--- src/rtl/core_data_arbiter.sv ---
// Round-robin arbiter sharing one data-memory port between the core and the
// image DMA. Requests pass through combinationally; in-order responses are
// steered back to their issuer by a 1-bit ID FIFO.
module core_data_arbiter #(
  parameter int unsigned AddrWidth      = 32,
  parameter int unsigned DataWidth      = 32,
  parameter int unsigned MaxOutstanding = 2
) (
  input  logic                                  clk_i,
  input  logic                                  rst_i,
  // core request/response
  input  logic                                  core_q_valid_i,
  output logic                                  core_q_ready_o,
  input  logic [AddrWidth-1:0]                  core_q_addr_i,
  input  logic                                  core_q_write_i,
  input  logic [DataWidth-1:0]                  core_q_data_i,
  input  logic [DataWidth/8-1:0]                core_q_strb_i,
  output logic                                  core_p_valid_o,
  output logic [DataWidth-1:0]                  core_p_data_o,
  output logic                                  core_p_error_o,
  // dma request/response
  input  logic                                  dma_q_valid_i,
  output logic                                  dma_q_ready_o,
  input  logic [AddrWidth-1:0]                  dma_q_addr_i,
  input  logic                                  dma_q_write_i,
  input  logic [DataWidth-1:0]                  dma_q_data_i,
  input  logic [DataWidth/8-1:0]                dma_q_strb_i,
  output logic                                  dma_p_valid_o,
  output logic [DataWidth-1:0]                  dma_p_data_o,
  output logic                                  dma_p_error_o,
  // memory side
  output logic                                  mem_q_valid_o,
  input  logic                                  mem_q_ready_i,
  output logic [AddrWidth-1:0]                  mem_q_addr_o,
  output logic                                  mem_q_write_o,
  output logic [DataWidth-1:0]                  mem_q_data_o,
  output logic [DataWidth/8-1:0]                mem_q_strb_o,
  input  logic                                  mem_p_valid_i,
  input  logic [DataWidth-1:0]                  mem_p_data_i,
  input  logic                                  mem_p_error_i,
  // status
  output logic [$clog2(MaxOutstanding+1)-1:0]   outstanding_o,
  output logic                                  spurious_rsp_o
);

  localparam int unsigned CntWidth = $clog2(MaxOutstanding + 1);
  localparam int unsigned PtrWidth = (MaxOutstanding > 1) ? $clog2(MaxOutstanding) : 1;
  localparam logic [CntWidth-1:0] CntMax  = CntWidth'(MaxOutstanding);
  localparam logic [PtrWidth-1:0] PtrLast = PtrWidth'(MaxOutstanding - 1);

  typedef enum logic {
    REQ_CORE = 1'b0,
    REQ_DMA  = 1'b1
  } req_id_e;

  req_id_e                   rr_q;
  logic                      lock_q;
  req_id_e                   lock_id_q;
  logic [MaxOutstanding-1:0] fifo_q;
  logic [PtrWidth-1:0]       wr_ptr_q;
  logic [PtrWidth-1:0]       rd_ptr_q;
  logic [CntWidth-1:0]       count_q;
  logic                      spurious_q;

  req_id_e gnt;
  logic    full;
  logic    gnt_valid;
  logic    push;
  logic    pop;
  req_id_e head;

  // Grant selection: a held lock wins, then a lone requester, then round-robin.
  always_comb begin
    gnt = REQ_CORE;
    if (lock_q) begin
      gnt = lock_id_q;
    end else if (core_q_valid_i && dma_q_valid_i) begin
      gnt = (rr_q == REQ_CORE) ? REQ_DMA : REQ_CORE;
    end else if (dma_q_valid_i) begin
      gnt = REQ_DMA;
    end
  end

  // Full blocking uses the pre-pop count, so a freed slot is reusable next cycle.
  assign full      = (count_q == CntMax);
  assign gnt_valid = (gnt == REQ_DMA) ? dma_q_valid_i : core_q_valid_i;

  assign mem_q_valid_o  = !rst_i && !full && gnt_valid;
  assign core_q_ready_o = !rst_i && !full && (gnt == REQ_CORE) && mem_q_ready_i;
  assign dma_q_ready_o  = !rst_i && !full && (gnt == REQ_DMA)  && mem_q_ready_i;

  // Forward the granted requester's fields to the memory port.
  always_comb begin
    mem_q_addr_o  = core_q_addr_i;
    mem_q_write_o = core_q_write_i;
    mem_q_data_o  = core_q_data_i;
    mem_q_strb_o  = core_q_strb_i;
    if (gnt == REQ_DMA) begin
      mem_q_addr_o  = dma_q_addr_i;
      mem_q_write_o = dma_q_write_i;
      mem_q_data_o  = dma_q_data_i;
      mem_q_strb_o  = dma_q_strb_i;
    end
  end

  assign push = mem_q_valid_o && mem_q_ready_i;
  assign pop  = !rst_i && mem_p_valid_i && (count_q != '0);
  assign head = req_id_e'(fifo_q[rd_ptr_q]);

  // Response routing: data fans out to both, only the head's issuer sees valid.
  assign core_p_valid_o = pop && (head == REQ_CORE);
  assign dma_p_valid_o  = pop && (head == REQ_DMA);
  assign core_p_data_o  = mem_p_data_i;
  assign dma_p_data_o   = mem_p_data_i;
  assign core_p_error_o = mem_p_error_i;
  assign dma_p_error_o  = mem_p_error_i;

  assign outstanding_o  = count_q;
  assign spurious_rsp_o = spurious_q;

  // Control state: round-robin pointer, stall lock, FIFO pointers/count, sticky flag.
  always_ff @(posedge clk_i) begin
    if (rst_i) begin
      rr_q       <= REQ_DMA;
      lock_q     <= 1'b0;
      lock_id_q  <= REQ_CORE;
      wr_ptr_q   <= '0;
      rd_ptr_q   <= '0;
      count_q    <= '0;
      spurious_q <= 1'b0;
    end else begin
      if (push) begin
        rr_q     <= gnt;
        lock_q   <= 1'b0;
        wr_ptr_q <= (wr_ptr_q == PtrLast) ? '0 : wr_ptr_q + PtrWidth'(1);
      end else if (mem_q_valid_o) begin
        lock_q    <= 1'b1;
        lock_id_q <= gnt;
      end
      if (pop) begin
        rd_ptr_q <= (rd_ptr_q == PtrLast) ? '0 : rd_ptr_q + PtrWidth'(1);
      end
      if (push && !pop) begin
        count_q <= count_q + CntWidth'(1);
      end else if (!push && pop) begin
        count_q <= count_q - CntWidth'(1);
      end
      if (mem_p_valid_i && (count_q == '0)) begin
        spurious_q <= 1'b1;
      end
    end
  end

  // ID FIFO storage: records which requester issued each accepted transaction.
  always_ff @(posedge clk_i) begin
    if (push) begin
      fifo_q[wr_ptr_q] <= gnt;
    end
  end

endmodule

--- config.mk ---
export PLATFORM = ihp-sg13g2
export DESIGN_NAME = core_data_arbiter
export DESIGN_NICKNAME = d
export VERILOG_FILES = /design/src/rtl/core_data_arbiter.sv
export SDC_FILE = /design/constraint.sdc
export NUM_CORES = 1
export LEC_CHECK = 0
export BUFFER_PORTS_ARGS = -buffer_cell sg13g2_buf_2
export CORE_MARGIN = 20
export CORE_UTILIZATION = 28
export CTS_BUF_LIST = sg13g2_buf_8
export DETAILED_ROUTE_END_ITERATION = 12
export PLACE_DENSITY_LB_ADDON = 0.25
export SLEW_MARGIN = 20
export SYNTH_ARGS = -nofsm -noshare
export SYNTH_HDL_FRONTEND = slang
export SYNTH_SLANG_ARGS = --single-unit
--- constraint.sdc ---
create_clock -name clk_i -period 1 [get_ports clk_i]
set_input_delay 0.1 -clock clk_i [delete_from_list [all_inputs] [get_ports clk_i]]
set_output_delay 0.1 -clock clk_i [all_outputs]
set_load 0.03 [all_outputs]
After elaboration in Yosys (flattened, before gate mapping)
Cells that the tools add are included.

word-level totals
  flip-flop bits (word level) = 10
  logic and storage cells = 62

operators by class
  add/sub/neg operators = 4
  magnitude comparators = 3
  equality and inequality tests = 1
  multiplexer cells = 18
  bitwise operators = 3
  reductions and logical operators = 25

operator list
  kind                                                                           count
  32-bit two-way mux                                                             2
  1-bit logical AND                                                              16
  1-bit two-way mux                                                              11
  1-bit zero test                                                                4
  1-bit by 2-bit less-than comparator with 1-bit output (second input constant)  2
  2-bit two-way mux                                                              2
  4-bit two-way mux                                                              1
  2-bit nonzero test                                                             2
  1-bit NOT                                                                      3
  1-bit adder (second input constant)                                            2
  2-bit by 1-bit adder with 2-bit output (second input constant)                 1
  2-bit bitwise mux                                                              1
  2-bit == test (second input constant)                                          1
  2-bit zero test                                                                1
  2-bit AND reduction                                                            1
  2-bit OR reduction                                                             1
  2-bit by 1-bit subtractor with 2-bit output (second input constant)            1
  1-bit demux with 1-bit select                                                  1
  1-bit >= comparator (second input constant)                                    1

Longest topological paths before layout
  depth after elaboration = 10
  gate-level depth with buffers = 6
  gate-level depth less buffers = 4

Worst setup path after synthesis
Ideal clock, no wire load.

  path type = register to register
  start point = register count_q[0] (netlist: outstanding_o[0])
  end point = register fifo_q[1]
  setup time = 118 ps
  data arrival time = 915 ps
  data required time = 882 ps
  path slack = -33 ps
  stages on the path, launching flop included = 6
  buffers on the path = 1
  clock period less this slack = 1033 ps
  cells stage by stage = dfrbpq_1 -> nand2b_1 -> and4_1 -> buf_2 -> nand3_1 -> mux2_1

on the way
  cells in the longest elaborated chain, start to end = 5

RTL lines
  element                         RTL line  source
  start: declaration              62        logic [CntWidth-1:0] count_q;
  start signal: assignment        144       count_q <= count_q + CntWidth'(1);
  start signal: assignment        146       count_q <= count_q - CntWidth'(1);
  2-bit == test                   85        assign full = (count_q == CntMax);
  1-bit zero test                 88        assign mem_q_valid_o = !rst_i && !full && gnt_valid;
  1-bit logical AND (2 in a row)  88
  1-bit logical AND               106       assign push = mem_q_valid_o && mem_q_ready_i;
  end signal: indexed assignment  157       fifo_q[wr_ptr_q] <= gnt;
  end: declaration                59        logic [MaxOutstanding-1:0] fifo_q;

No other way between the ends.
A chain may end at the register's enable or synchronous reset.

Worst setup path in the final report
  start point = register rr_q
  end point = output port mem_q_addr_o[14]

on the way
  cells in the longest elaborated chain, start to end = 4

RTL lines
  element                   RTL line  source
  start: declaration        56        req_id_e rr_q;
  start signal: assignment  133       rr_q <= gnt;
  1-bit two-way mux         78        gnt = (rr_q == REQ_CORE) ? REQ_DMA : REQ_CORE;
  1-bit two-way mux         77        end else if (core_q_valid_i && dma_q_valid_i) begin
  1-bit two-way mux         75        if (lock_q) begin
  32-bit two-way mux        98        if (gnt == REQ_DMA) begin
  end: declaration          34        output logic [AddrWidth-1:0] mem_q_addr_o,

No other way between the ends.

==> metrics.yaml <==
die:
  die_area_sq_um: 20500
  rows: 26
  ios: 320
  core_sq_um: 10100
  initial_core_util_pct: 29.5
  tap_cells: 0
  die_w_um: 143
  die-height_um: 143
placement:
  io_buffers: 220
  place_congestion: 0.546
  place_worst_setup_slack_ns: -0.125
  hpwl_um: 12300
  placed_cell_area_sq_um: 4740
timing:
  finalCriticalPeriod_ns: 1.18
  setup_viol: 75
  period_share_pct: 118
  whs_ns: 0.153
  relSlewSlack_pct: 92.2
  rsz0062_at_grt: "true"
  setup_ws_ns: -0.184
  worstMarginPinSlew_ns: 0.196
  fanout_violations: 0
  clock.fmax_mhz: 845
  finalMaxSlewViolations: 0
  tns_ns: -9.62
  skew_ns: 0.00441
  hold_viol: 0
grt:
  grt_pass1_wl_um: 18900
  grt_pass1_vias: 2184
  grtUsageTotal_pct: 8.73
  grt_max_degree: 9
  overflow: 0
  antenna_found_initial: 0
synthesis:
  synthCells: 210
  syn_area_sq_um: 2980
  yosysWarnings: 1
  synth_seq_cells: 10
  synth.avg_cell_area_sq_um: 14.2
  synth_cell_types: 24
  synth.yosys.seq_area_share_pct: 16.4
detailed_routing:
  antenna_left: 0
  drt_wl_total_um: 15300
  remaining_drc_errors: 0
  dr.pass1.iters: 4
  drt-vias-per-instance: 5.43
  drt_iter0_markers: 94
  wl_per_cell_um: 36.5
  vias: 2275
clock_tree:
  clk_latency_ns: 0.13
  cts_made_buffers: 3
  hold_buffers: 0
  path_clk_slew_ns: 0.03
  cts_tree: "done"
  clkSinkCount: 10
  cts_root_buf: "buf_8"
  htreeDepth: 1
  clock_path_buffers: 2
critical_path:
  endpoint_kind: "output port"
  ff2ff_path_depth: 5
  critPathLaunchType: "flip-flop"
  critPathKind: "reg2out"
  arrival_ns: 1.08
  critPathMaxFanout: 8
  crit_required_ns: 0.90
power:
  leakagePower_uw: 0.341
  p_per_area_nw_per_um2: 432
  ir_drop_uv: 5310
finish:
  n_antenna_cell: 0
  syn_to_final_growth_pct: 91.9
  final_common_cell: "buf_2"
  final_cell_mix: "buf_2, mux2_1, buf_4"
  final_nets: 597
  drive_above_1_share_pct: 62.8
  fill_cells: 534
  final_cell_area_sq_um: 5720
status:
  status: "finished with violations"
  violations: "setup timing"
min_path:
  worstHoldPathCells: 2
  min_path_type: "in2reg"
job:
  drv_cap: 0
[flip-flops by register name, indices dropped and copies added, names as in the netlist]
register / cells
rd_ptr_q: 1
spurious_rsp_o: 1
wr_ptr_q: 1
lock_id_q: 1
rr_q: 1
fifo_q: 2
lock_q: 1
outstanding_o: 2
[logic make-up after synthesis]
logic type / after synthesis / share of synthesized area (%)
xor+xnor: 3 / 1.46
buf+inv: 79 / 23.5
flops: 10 / 16.4
compound gates: 14 / 4.26
other cells: 1 / 0.244
mux: 73 / 44.5
simple gates: 30 / 9.62
[critical path, stage by stage, from the launching register on]
cell      delay, ns
dfrbpq_1       0.17
nand2_1        0.04
nand3_1        0.13
nand2_2        0.08
buf_8          0.10
buf_16         0.08
buf_1          0.08
mux2_1         0.18
buf_4          0.10
[cell type report]
| cell class | instances | area (sq um) | area share (%) |
|---|---|---|---|
| sequential | 10 | 495 | 8.66 |
| multi-input combinational | 120 | 1850 | 32.3 |
| clock inverter | 1 | 5.44 | 0.0952 |
| tie | 10 | 72.6 | 1.27 |
| clock buffer | 3 | 70.8 | 1.24 |
| inverter | 3 | 18.1 | 0.317 |
| timing repair buffer | 272 | 3210 | 56.1 |
[worst paths after layout]
kind,from,end,slack [ns]
hold / removal,rst_i,wr_ptr_q,0.15
setup reg to reg,lock_id_q,fifo_q[0],-0.05
hold reg to reg,spurious_rsp_o,spurious_rsp_o,0.28
setup / recovery,rr_q,mem_q_addr_o[14],-0.18
[stage by stage]
stage	cells	power (uW)	utilization, %
after global placement	397	1820	47.0
after floorplan	219	1510	-
after CTS	414	2370	53.8
final	419	2470	56.6
after detailed placement	397	1830	47.0
after global routing	419	2560	56.6
[cell usage after synthesis, drive strengths merged]
library cell	number	share of area, %
a21oi	9	2.7
and2	1	0.30
and3	1	0.43
and4	3	1.5
buf	76	23
dfrbpq	10	16
inv	3	0.55
mux2	73	44
nand2	4	0.97
nand2b	2	0.79
nand3	3	0.91
nor2	6	1.5
nor2b	1	0.30
nor3	5	1.5
nor4	2	0.73
o21ai	5	1.5
or2	1	0.30
or3	1	0.43
tiehi	1	0.24
xnor2	1	0.49
xor2	2	0.97
[routing by layer]
metal	part of all wire [%]	wire, um	up-vias	GRT usage (%)
Metal1	-	-	1078	-
Metal2	48	7270	1123	19.8
Metal3	50	7680	72	15.2
Metal4	2.3	348	2	0.392
Metal5	0.052	8	-	0
[power by group]
part           total, uW  switching, uW  internal, uW
registers            619           19.1           599
logic               1520            669           852
clock network        331            107           224
total               2470            795          1680
[repair_timing]
action / in CTS / in global routing
setup buffers: 13 / 12
resized for setup: 89 / 33
cloned: 0 / 0
pin swaps: 7 / 10
endpoints found under the hold margin: 0 / 0
endpoints found under the setup margin: 72 / 78
Power figures use the tool's default switching activity.
